### src/rtl/elc3_pkg.sv
// Shared definitions for the iterative multiply/divide unit: operation and
// state encodings, latency helper and width-generic magnitude helpers.
// No ports; imported by muldiv_unit.
package elc3_pkg;

   typedef enum logic [1:0] {
      MULU = 2'd0,
      MULS = 2'd1,
      DIVU = 2'd2,
      DIVS = 2'd3
   } muldiv_op_e;

   typedef enum logic [1:0] {
      IDLE = 2'd0,
      CALC = 2'd1,
      FIX  = 2'd2,
      DONE = 2'd3
   } muldiv_state_e;

   // Start edge to Done cycle: WIDTH iterations, one fix-up cycle, one done cycle.
   function automatic int muldiv_lat(input int w);
      return w + 2;
   endfunction

   // Two's complement negate of the low w bits of v (w up to 64).
   // For w==64 the shift yields 0 and the mask wraps to all ones.
   function automatic logic [63:0] neg_w(input logic [63:0] v, input int w);
      logic [63:0] mask;
      mask = (64'd1 << w) - 64'd1;
      return (~v + 64'd1) & mask;
   endfunction

   // Magnitude of the w-bit signed value in the low bits of v.
   // The most negative value maps to itself, read as unsigned.
   function automatic logic [63:0] abs_w(input logic [63:0] v, input int w);
      return v[w-1] ? neg_w(v, w) : v;
   endfunction

endpackage

### src/rtl/muldiv_unit.sv
// Iterative signed/unsigned multiply/divide, one result bit per cycle.
// Ports: Clk/Reset; Start/Op/A/B request; Busy, one-cycle Done pulse,
// Result (MUL: product, DIV: {remainder, quotient}) and DivByZero held until the next op's fix-up.
module muldiv_unit
   import elc3_pkg::*;
#(
   parameter int WIDTH = 8
) (
   input  logic                 Clk,
   input  logic                 Reset,
   input  logic                 Start,
   input  logic [1:0]           Op,
   input  logic [WIDTH-1:0]     A,
   input  logic [WIDTH-1:0]     B,
   output logic                 Busy,
   output logic                 Done,
   output logic [2*WIDTH-1:0]   Result,
   output logic                 DivByZero
);

   localparam int CW         = $clog2(WIDTH + 1);
   localparam int MULDIV_LAT = muldiv_lat(WIDTH);

   muldiv_state_e       state, state_nxt;
   logic                accept;
   logic [CW-1:0]       cnt;
   logic [2*WIDTH-1:0]  acc;        // MUL: {partial product, multiplier}; DIV: {rem, quo}
   logic [WIDTH-1:0]    opb;        // MUL: multiplicand; DIV: divisor
   muldiv_op_e          op_q;
   logic                sign_a, sign_b;

   // ---------------- control FSM ----------------
   always_ff @(posedge Clk or posedge Reset) begin
      if (Reset) state <= IDLE;
      else       state <= state_nxt;
   end

   always_comb begin
      state_nxt = state;
      accept    = 1'b0;
      Busy      = 1'b0;
      Done      = 1'b0;
      case (state)
         IDLE: if (Start) begin
            accept    = 1'b1;
            state_nxt = CALC;
         end
         CALC: begin
            Busy = 1'b1;
            if (cnt == CW'(1)) state_nxt = FIX;
         end
         FIX: begin
            Busy      = 1'b1;
            state_nxt = DONE;
         end
         DONE: begin
            Done = 1'b1;
            if (Start) begin
               accept    = 1'b1;
               state_nxt = CALC;
            end else begin
               state_nxt = IDLE;
            end
         end
         default: state_nxt = IDLE;
      endcase
   end

   // ---------------- operand capture ----------------
   logic [WIDTH-1:0] a_in, b_in;
   always_comb begin
      a_in = A;
      b_in = B;
      if (Op[0]) begin
         a_in = WIDTH'(abs_w(64'(A), WIDTH));
         b_in = WIDTH'(abs_w(64'(B), WIDTH));
      end
   end

   // ---------------- one iteration ----------------
   // MUL: conditional add into the upper half, then shift the whole accumulator right.
   logic [WIDTH:0]      mul_add;
   logic [2*WIDTH-1:0]  mul_next;
   assign mul_add  = {1'b0, acc[2*WIDTH-1:WIDTH]} + (acc[0] ? {1'b0, opb} : '0);
   assign mul_next = {mul_add, acc[WIDTH-1:1]};

   // DIV: the shifted remainder needs WIDTH+1 bits because a divisor with its
   // MSB set allows a remainder with its MSB set before the shift.
   logic [WIDTH:0]      partial, sub;
   logic                borrow;
   logic [2*WIDTH-1:0]  div_next;
   assign partial         = acc[2*WIDTH-1:WIDTH-1];
   assign {borrow, sub}   = {1'b0, partial} - {2'b00, opb};
   assign div_next        = {borrow ? partial[WIDTH-1:0] : WIDTH'(sub), acc[WIDTH-2:0], ~borrow};

   // ---------------- sign fix-up ----------------
   logic [WIDTH-1:0]    rem, quo, rem_fix, quo_fix;
   logic [2*WIDTH-1:0]  fix_result;
   logic                b_zero;
   always_comb begin
      rem        = acc[2*WIDTH-1:WIDTH];
      quo        = acc[WIDTH-1:0];
      b_zero     = op_q[1] && (opb == '0);
      rem_fix    = rem;
      quo_fix    = quo;
      fix_result = acc;
      case (op_q)
         MULS: if (sign_a ^ sign_b)
                  fix_result = (2*WIDTH)'(neg_w(64'(acc), 2*WIDTH));
         DIVS: begin
            // A zero divisor leaves the all-ones quotient alone; the remainder
            // still gets the dividend's sign, which restores the raw A.
            if ((sign_a ^ sign_b) && !b_zero) quo_fix = WIDTH'(neg_w(64'(quo), WIDTH));
            if (sign_a)                       rem_fix = WIDTH'(neg_w(64'(rem), WIDTH));
            fix_result = {rem_fix, quo_fix};
         end
         default: fix_result = acc;
      endcase
   end

   // ---------------- datapath registers ----------------
   always_ff @(posedge Clk or posedge Reset) begin
      if (Reset) begin
         cnt       <= '0;
         acc       <= '0;
         opb       <= '0;
         op_q      <= MULU;
         sign_a    <= 1'b0;
         sign_b    <= 1'b0;
         Result    <= '0;
         DivByZero <= 1'b0;
      end else if (accept) begin
         op_q   <= muldiv_op_e'(Op);
         sign_a <= Op[0] & A[WIDTH-1];
         sign_b <= Op[0] & B[WIDTH-1];
         cnt    <= CW'(MULDIV_LAT - 2);
         if (Op[1]) begin
            acc <= {{WIDTH{1'b0}}, a_in};
            opb <= b_in;
         end else begin
            acc <= {{WIDTH{1'b0}}, b_in};
            opb <= a_in;
         end
      end else if (state == CALC) begin
         cnt <= cnt - CW'(1);
         acc <= op_q[1] ? div_next : mul_next;
      end else if (state == FIX) begin
         Result    <= fix_result;
         DivByZero <= b_zero;
      end
   end

endmodule

### config.mk
export PLATFORM = asap7
export DESIGN_NAME = muldiv_unit
export DESIGN_NICKNAME = d
export VERILOG_FILES = /design/src/rtl/elc3_pkg.sv /design/src/rtl/muldiv_unit.sv
export SDC_FILE = /design/constraint.sdc
export NUM_CORES = 1
export LEC_CHECK = 0
export ABC_AREA = 1
export BUFFER_PORTS_ARGS = -buffer_cell BUFx2_ASAP7_75t_R
export CORE_AREA = 1 1 13.1 13.3
export CORNER = TC
export DETAILED_ROUTE_END_ITERATION = 16
export DIE_AREA = 0 0 14.1 14.3
export GPL_TIMING_DRIVEN = 1
export HOLD_SLACK_MARGIN = 15.0
export PLACE_DENSITY = 0.66
export SLEW_MARGIN = 10
export SYNTH_ARGS = -nofsm -noshare
export SYNTH_HDL_FRONTEND = slang
export SYNTH_SLANG_ARGS = --single-unit
### constraint.sdc
# times in ps, capacitances in fF
create_clock -name Clk -period 340 [get_ports Clk]
set_input_delay 0 -clock Clk [delete_from_list [all_inputs] [get_ports Clk]]
set_output_delay 0 -clock Clk [all_outputs]
set_load 10 [all_outputs]
==> reports/qor.csv, run 1 <==
metric,value,unit
arrival,372,ps
cts_tree,done,
yosys_warnings,1,
max-slew-margin-rel,0.277,
wl_per_cell,1.63,µm
synth_most_common_cell,INVx1,
netlist.area_leader.share,0.299,
setup_tns,0,ps
rows,45,
io_buffers,39,
path_buf_inv,0,
globalplace.congestion,0.568,
crit_path_max_fanout,5,
drtIter0Drc,80,
die_area,202,µm²
start_util,0.441,
synthDistinctLibCells,40,
ant_nets,0,
synth_top_flop_cell,DFFASRHQNx1,
route.vias.total,4660,
dieWidth,14.1,µm
grt_remaining_overflow,0,
cp_common_cell,AOI21x1,
setup_viol_count_final,0,
grt_max_degree,52,
grt_pass1_vias,4409,
cap_violations,0,
ir_drop,0.00484,V
ys_seq_area_frac,0.299,
cts-buffers-inserted,5,
clk_pin_slew,28,ps
async_reset_ff_frac,1.00,
outcome,"finished, final reports clean",
critical_path_class,reg -> reg,
post-dp-hpwl,996,µm
required,383,ps
synthTopCellsByArea,"DFFASRHQNx1 (30%), XOR2x2 (8.7%), NAND2x1 (8.7%)",
r2r_setup_slack,11,ps
crit_family,simple AND/OR/NAND/NOR gates,
hold_viol,0,
cts_sinks,51,
cts-root-buf,BUFx4,
synth.top_cells.by_count,"INVx1 (75), NAND2x1 (64), DFFASRHQNx1 (51)",
synth.largest_area_cell,DFFASRHQNx1,
skew,4.20,ps
grt_usage,0.0781,
fmax,3.04,GHz
cp_slowest_cell,DFFASRHQNx1,
diodes,0,
syn_to_final_growth,21.4,%
syn_area,64.6,µm²
fillers,815,
via_per_inst,6.05,
worstMarginPinSlew,231,ps
postLayoutCoreUtil,0.536,
wirelength,1260,µm
cts_buffer_depth,2,
synth.ff_latch_count,51,
drc_errors,0,
grt_pass1_wl,2060,µm
final_nets,703,
clock_latency,59,ps
critical_path.max_stage_delay,81,ps
min_period,329,ps
syn_avg_cell_area,0.126,µm²
drive_gt1_frac,0.329,
syn_inst,511,
crit_chain,NOR2x1 -> NAND2x1 -> FAx1 -> OR2x2 -> OAI21x1 -> AOI21x1 -> AOI21x1 -> AND2x2 -> NOR2x1 -> AOI21x1 -> OAI21x1,
h-tree-depth,2,
io_pins,40,
core_area,146,µm²
firstDrtPassIters,4,
leakagePower,53.2,nW
slew_violations,0,
die_y,14.3,µm
p_per_area,24300,nW/µm²
startpoint_type,flop,
end_kind,flop,
rsz0062_at_grt,true,
hold_path_class,in -> async,
cts_resized,0,
period_share,0.968,
[cells in the final DEF, fill, tap and decap left out, types with 2 or more instances in the layout]
| cell type | n |
|---|---|
| AO221x1 | 9 |
| AO21x1 | 27 |
| OAI21x1 | 34 |
| AND3x1 | 14 |
| OAI22x1 | 2 |
| BUFx2 | 103 |
| XNOR2x2 | 6 |
| DFFASRHQNx1 | 51 |
| OA21x2 | 4 |
| XOR2x2 | 35 |
| TIEHIx1 | 51 |
| NOR2x2 | 4 |
| FAx1 | 3 |
| AND2x2 | 21 |
| AOI221x1 | 4 |
| BUFx4 | 5 |
| NOR2x1 | 50 |
| BUFx3 | 29 |
| INVx1 | 74 |
| NAND2x1 | 64 |
| NAND2x2 | 3 |
| OR3x1 | 12 |
| INVx2 | 8 |
| NOR3x1 | 2 |
| AOI22x1 | 5 |
| AOI21x1 | 41 |
| AND4x1 | 2 |
| NAND3x1 | 4 |
[where the power goes]
part | switching (mW) | internal [mW]
Sequential | 0.0962 | 0.295
Clock | 0.0555 | 0.0449
Combinational | 0.787 | 0.623
[tightest hold or removal path, stage by stage]
cell and delay, ps:
BUFx2 15, BUFx2 17, BUFx2 18, INVx2 75
[path summary, 6_finish.rpt]
kind,startpoint,end,cells after the start
worst min-delay path,Reset,Result[5],4
worst max register to register,acc[0],acc[13],11
max in group asynchronous,Reset,cnt[1],4
worst max-delay path,acc[0],acc[13],11
worst min register to register,Result[7],Result[7],1
min in group Clk,B[0],acc[0],6
[metal layers]
metal  part of all wire  wire (µm)  up-vias  GRT usage
M7                    0          0        -          0
M6                    0          0        0          0
M5                0.014         18        0     0.0160
M4                0.057         71       15     0.0150
M3                 0.49        620      163      0.159
M2                 0.43        545     2567      0.188
M1                    -          -     1915          -
[metrics by stage]
step / power [mW] / hold WS (ps) / setup slack [ps] / std cells / cell area [µm²]
2_1_floorplan: 1.59 / 7.90 / 0.696 / 561 / 66.8
3_3_place_gp: 1.74 / 29.1 / 12.4 / 696 / 72.6
3_5_place_dp: 1.76 / 29.5 / 6.20 / 696 / 72.6
4_1_cts: 1.90 / 15.4 / 8.23 / 766 / 78.0
5_1_grt: 1.98 / 19.8 / -4.43 / 770 / 78.4
6_report: 1.90 / 19.7 / 10.9 / 770 / 78.4
[cells by family (layout without fill, tap and decap cells)]
kind of cell,after synthesis,count (layout),share of synthesized area
buffers and inverters,102,221,0.0865
AOI/OAI and AO/OA,129,129,0.234
and+or+nand+nor,181,181,0.261
other,1,51,0.000677
DFF,51,51,0.299
xor gates and xnor gates,43,43,0.107
adders and majority gates,4,4,0.0115
[state kept, by name (all words and copies together), names as in the netlist]
name       count
DivByZero      1
Result        16
acc           16
cnt            4
op_q           2
opb            8
sign_a         1
sign_b         1
state          2
[layout make-up]
cell class,count,area [µm²],area share
multi-input combinational,357,39.6,0.505
inverter,82,3.70,0.0472
clock buffer,8,0.860,0.0110
tap,90,2.62,0.0335
tie,51,2.23,0.0284
sequential,51,19.3,0.247
timing repair buffer,131,10.0,0.128
[repair_timing]
item	4_1_cts	5_1_grt
hold endpoints to repair	72	0
setup buffers	0	4
setup endpoints to repair	0	13
hold buffers	62	0
Note: power is estimated with default switching activity, not from simulation.
==> run 2, diff against run 1 <==
--- a/config.mk
+++ b/config.mk
@@ -6,14 +6,13 @@
 export NUM_CORES = 1
 export LEC_CHECK = 0
 export ABC_AREA = 1
-export BUFFER_PORTS_ARGS = -buffer_cell BUFx2_ASAP7_75t_R
 export CORE_AREA = 1 1 13.1 13.3
 export CORNER = TC
 export DETAILED_ROUTE_END_ITERATION = 16
 export DIE_AREA = 0 0 14.1 14.3
+export DONT_BUFFER_PORTS = 1
 export GPL_TIMING_DRIVEN = 1
 export HOLD_SLACK_MARGIN = 15.0
-export PLACE_DENSITY = 0.66
 export SLEW_MARGIN = 10
 export SYNTH_ARGS = -nofsm -noshare
 export SYNTH_HDL_FRONTEND = slang
==> reports/qor.csv, run 2 (synthesis results as in run 1) <==
metric,value,unit,change
drtIter0Drc,118,,+48%
postLayoutCoreUtil,0.526,,-0.00996
arrival,367,ps,-5 ps
die_area,202,µm²,unchanged
busiest_layer,M2,,
grtUsagem4,0.0198,,+0.00479
setup_tns,0,ps,unchanged
syn_to_final_growth,19.2,%,
grt_max_degree,52,,unchanged
clk_pin_slew,29,ps,+2 ps
clockPowerShare,0.057,,+0.004
max-slew-margin-rel,0.289,,+0.0122
worstMarginPinSlew,228,ps,-3.92 ps
r2r_cells,9,,-2
fin_area,77.0,µm²,-1.9%
cts-root-buf,BUFx4,,
post-dp-hpwl,995,µm,-0.11%
swShare,0.496,,+0.00197
p_per_area,24700,nW/µm²,+1.6%
h-tree-depth,2,,unchanged
ir_drop,0.00497,V,+2.6%
diodes,0,,unchanged
grt_pass1_wl,2100,µm,+1.6%
setup_viol_count_final,0,,unchanged
r2r_end,acc[12],,
r2r-start,acc[0],,
grt_remaining_overflow,0,,unchanged
via_per_inst,6.19,,+2.3%
crit_path_max_fanout,4,,-1
rows,45,,unchanged
multi_input_area,39.7,µm²,+0.15%
startpoint_type,flop,,
die_y,14.3,µm,unchanged
clock_latency,60,ps,about the same
hold_path_class,in -> reg,,
drc_errors,0,,unchanged
io_pins,40,,unchanged
globalplace.congestion,0.569,,+0.18%
firstDrtPassIters,4,,unchanged
worstHoldStart,B[0],,
use_m2,0.193,,+0.00448
use_m3,0.159,,about the same
internal-power,0.957,mW,-0.65%
final_nets,681,,-3.1%
seq_power_share,0.205,,about the same
fillers,746,,-8.5%
outcome,"finished, final reports clean",,
slew_violations,0,,unchanged
final_common_cell,BUFx2,,
dieWidth,14.1,µm,unchanged
grt_usage,0.0793,,+0.00112
r2r_setup_slack,16,ps,+5 ps
cp-startpoint,acc[0],,
start_util,0.441,,unchanged
combPwrFrac,0.738,,-0.004
min_period,324,ps,-4.71 ps
cts-buffers-inserted,5,,unchanged
final-seq-area,19.3,µm²,unchanged
end_kind,flop,,
leakagePower,51.7,nW,-2.8%
wl_per_cell,1.71,µm,+4.8%
fmax,3.08,GHz,+1.5%
grt_pass1_vias,4396,,-0.29%
cap_violations,0,,unchanged
mostFrequentLayoutCells,"BUFx2 (80), INVx1 (74), NAND2x1 (64)",,
core_area,146,µm²,unchanged
largestRegisters,"Result x16, acc x16, opb x8",,
critical_path_class,reg -> reg,,
period_share,0.954,,-0.0139
skew,4.27,ps,+0.0683 ps
p_switching,0.940,mW,+0.13%
cts_sinks,51,,unchanged
place_area,69.8,µm²,-3.9%
hold_viol,0,,unchanged
ant_nets,0,,unchanged
route.vias.total,4631,,-0.62%
required,382,ps,about the same
wirelength,1280,µm,+1.8%
cts_buffer_depth,2,,unchanged
rsz0062_at_grt,false,,
io_buffers,0,,-100%
drive_gt1_frac,0.307,,-0.0224
crit_end,acc[12],,
cts_tree,done,,
[run 2: repair_timing]
item | 4_1_cts | 5_1_grt
hold buffers | 79 | 1
setup buffers | 0 | 3
resized for setup | 0 | 1
setup endpoints to repair | 0 | 8
hold endpoints to repair | 72 | 1
[run 2: layer usage]
layer  routed length (µm)  part of all wire
M6                      0                 0
M5                     19             0.015
M4                     87             0.068
M7                      0                 0
M2                    541              0.42
M3                    630              0.49
[run 2: worst min-delay path by stage]
stage / cells after the start / to / slack [ps]
floorplan: 1 / op_q[0] / 8
global placement: 1 / op_q[0] / 9
detailed placement: 1 / op_q[0] / 9
CTS: 6 / acc[0] / 15
global route: 6 / acc[0] / 17
finish: 6 / acc[0] / 17
[run 2: power by group through the flow]
stage | combinational, mW | sequential [mW] | clock [mW]
CTS | 1.39 | 0.391 | 0.109
floorplan | 1.22 | 0.373 | 0
global route | 1.46 | 0.397 | 0.114
global placement | 1.32 | 0.396 | 0
finish | 1.40 | 0.390 | 0.108
detailed placement | 1.33 | 0.397 | 0
[run 2: cell type report]
cell class                 count  area share
inverter                      82      0.0481
sequential                    51       0.251
clock inverter                 1    0.000947
clock buffer                   7      0.0116
tap                           90      0.0341
multi-input combinational    357       0.516
tie                           51      0.0290
timing repair buffer         109       0.109
[run 2: through the flow]
| stage | instances | hold slack (ps) | power, mW | worst slack [ps] |
|---|---|---|---|---|
| floorplan | 561 | 7.90 | 1.59 | 0.696 |
| global placement | 657 | 8.66 | 1.72 | 16.3 |
| detailed placement | 657 | 8.95 | 1.72 | 8.75 |
| CTS | 744 | 15.1 | 1.89 | 8.63 |
| global route | 748 | 16.9 | 1.97 | 0.455 |
| finish | 748 | 16.8 | 1.90 | 15.6 |
[run 2: critical path, cell delays in order (launching register included)]
cell and delay, ps:
DFFASRHQNx1 77, INVx1 23, NAND2x1 17, FAx1 43, FAx1 36, INVx1 25
AO21x1 24, XOR2x2 27, AO21x1 23, OAI21x1 13
==> run 3, diff against run 2 <==
--- a/config.mk
+++ b/config.mk
@@ -13,6 +13,7 @@
 export DONT_BUFFER_PORTS = 1
 export GPL_TIMING_DRIVEN = 1
 export HOLD_SLACK_MARGIN = 15.0
+export RECOVER_POWER = 100
 export SLEW_MARGIN = 10
 export SYNTH_ARGS = -nofsm -noshare
 export SYNTH_HDL_FRONTEND = slang
==> reports/qor.csv, run 3 (synthesis results as in run 1) <==
metric,value,unit,change
path_buf_inv,2,,unchanged
r2r_cells,9,,unchanged
fmax,3.07,GHz,-0.32%
via_per_inst,6.21,,+0.26%
max-slew-margin-rel,0.295,,+0.00608
cp-startpoint,acc[0],,
syn_to_final_growth,18.8,%,
diodes,0,,unchanged
crit_cells,9,,unchanged
drive_gt1_frac,0.304,,-0.00304
cts_tree,done,,
arrival,365,ps,-2 ps
total_power,1.89,mW,-0.36%
io_pins,40,,unchanged
wl_per_cell,1.71,µm,unchanged
final_nets,681,,unchanged
min_period,325,ps,+1.05 ps
drtIter0Drc,127,,+7.6%
place_area,69.8,µm²,unchanged
cp_slowest_cell,DFFASRHQNx1,,
critical_path_class,reg -> reg,,
r2r-start,acc[0],,
r2r_end,Result[15],,
grt_usage,0.0793,,unchanged
hold_path_class,in -> reg,,
io_buffers,0,,unchanged
mostFrequentLayoutCells,"BUFx2 (87), INVx1 (75), NAND2x1 (65)",,
cts_sinks,51,,unchanged
cts_buffer_depth,2,,unchanged
route.vias.total,4643,,+0.26%
end_kind,flop,,
rsz0062_at_grt,false,,
postLayoutCoreUtil,0.524,,-0.00160
grt_pass1_wl,2100,µm,unchanged
startpoint_type,flop,,
multi_input_area,39.6,µm²,-0.15%
cap_violations,0,,unchanged
period_share,0.957,,+0.00310
crit_chain,BUFx2 -> AND3x1 -> AND3x1 -> NAND3x1 -> OAI21x1 -> BUFx3 -> NAND2x1 -> XOR2x2 -> OAI21x1,,
r2r_setup_slack,15,ps,about the same
outcome,"finished, final reports clean",,
required,380,ps,-3 ps
cts-root-buf,BUFx4,,
h-tree-depth,2,,unchanged
worstMarginPinSlew,226,ps,-1.95 ps
crit_path_max_fanout,8,,+4
hold_viol,0,,unchanged
skew,4.21,ps,-0.0543 ps
critical_path.max_stage_delay,74,ps,-3 ps
setup_tns,0,ps,unchanged
start_util,0.441,,unchanged
dieWidth,14.1,µm,unchanged
globalplace.congestion,0.569,,unchanged
die_y,14.3,µm,unchanged
p_per_area,24600,nW/µm²,about the same
ir_drop,0.00497,V,+0.11%
post-dp-hpwl,995,µm,unchanged
ant_nets,0,,unchanged
final-seq-area,19.3,µm²,unchanged
rows,45,,unchanged
setup_viol_count_final,0,,unchanged
die_area,202,µm²,unchanged
wirelength,1280,µm,unchanged
clk_pin_slew,29,ps,about the same
fin_area,76.7,µm²,-0.30%
slew_violations,0,,unchanged
grt_max_degree,52,,unchanged
crit_end,Result[15],,
cts-buffers-inserted,5,,unchanged
crit_family,simple AND/OR/NAND/NOR gates,,
grt_remaining_overflow,0,,unchanged
final_common_cell,BUFx2,,
largestRegisters,"Result x16, acc x16, opb x8",,
grt_pass1_vias,4396,,unchanged
drc_errors,0,,unchanged
fillers,751,,+0.67%
clock_latency,59,ps,about the same
leakagePower,51.0,nW,-1.3%
firstDrtPassIters,4,,unchanged
core_area,146,µm²,unchanged
## run 3: changes by cell type in the layout (fill, tap and decap cells not counted)
cell and change:
BUFx6f -1, BUFx2 +7, NAND2x1 +1, INVx1 +1, BUFx3 -6, NAND2x2 -1
INVx2 -1
## run 3: per-layer routing
metal  vias to the layer above  wire (µm)  GRT usage
M4                          18        103     0.0198
M3                         204        628      0.159
M6                           0          0          0
M5                           0         20     0.0129
M7                           -          0          0
M1                        1871          -          -
M2                        2550        526      0.193
## run 3: what timing repair did
action                                  CTS  global route
endpoints found under the setup margin    0             8
resized for setup                         0             1
hold endpoints to repair                 72             1
setup buffers                             0             3
hold buffers                             79             1
## run 3: area by class of cell
type                            count  share of cell area
Tie cell                           51              0.0291
Tap cell                           90              0.0342
Sequential cell                    51               0.252
Multi-Input combinational cell    357               0.516
Inverter                           82              0.0481
Timing Repair Buffer              109               0.108
Clock inverter                      1            0.000950
Clock buffer                        7              0.0116
## run 3: where the power goes
group	switching (mW)	internal (mW)	leakage (nW)
logic	0.787	0.607	41.2
clock network	0.0569	0.0501	1.22
registers	0.0942	0.295	8.64
## run 3: worst min-delay path by stage
stage	from	slack, ps	to	cells after the start
2_1_floorplan	Op[0]	8	op_q[0]	1
3_3_place_gp	Op[0]	9	op_q[0]	1
3_5_place_dp	Op[0]	9	op_q[0]	1
4_1_cts	B[0]	15	acc[0]	6
5_1_grt	B[0]	17	acc[0]	6
6_report	B[0]	17	acc[0]	6
## run 3: per-stage QoR
stage / std cells / worst slack [ps] / hold slack [ps]
final: 748 / 14.6 / 17.2
after detailed placement: 657 / 8.75 / 8.95
after CTS: 744 / 8.63 / 15.1
after floorplan: 561 / 0.696 / 7.90
after global placement: 657 / 16.3 / 8.66
after global routing: 748 / 1.12 / 16.9
## run 3: worst register-to-register path, stage delays in order, from the launching register on
cell and delay (ps):
DFFASRHQNx1 74, BUFx2 34, AND3x1 31, AND3x1 38, NAND3x1 24, OAI21x1 18
BUFx3 31, NAND2x1 17, XOR2x2 29, OAI21x1 12
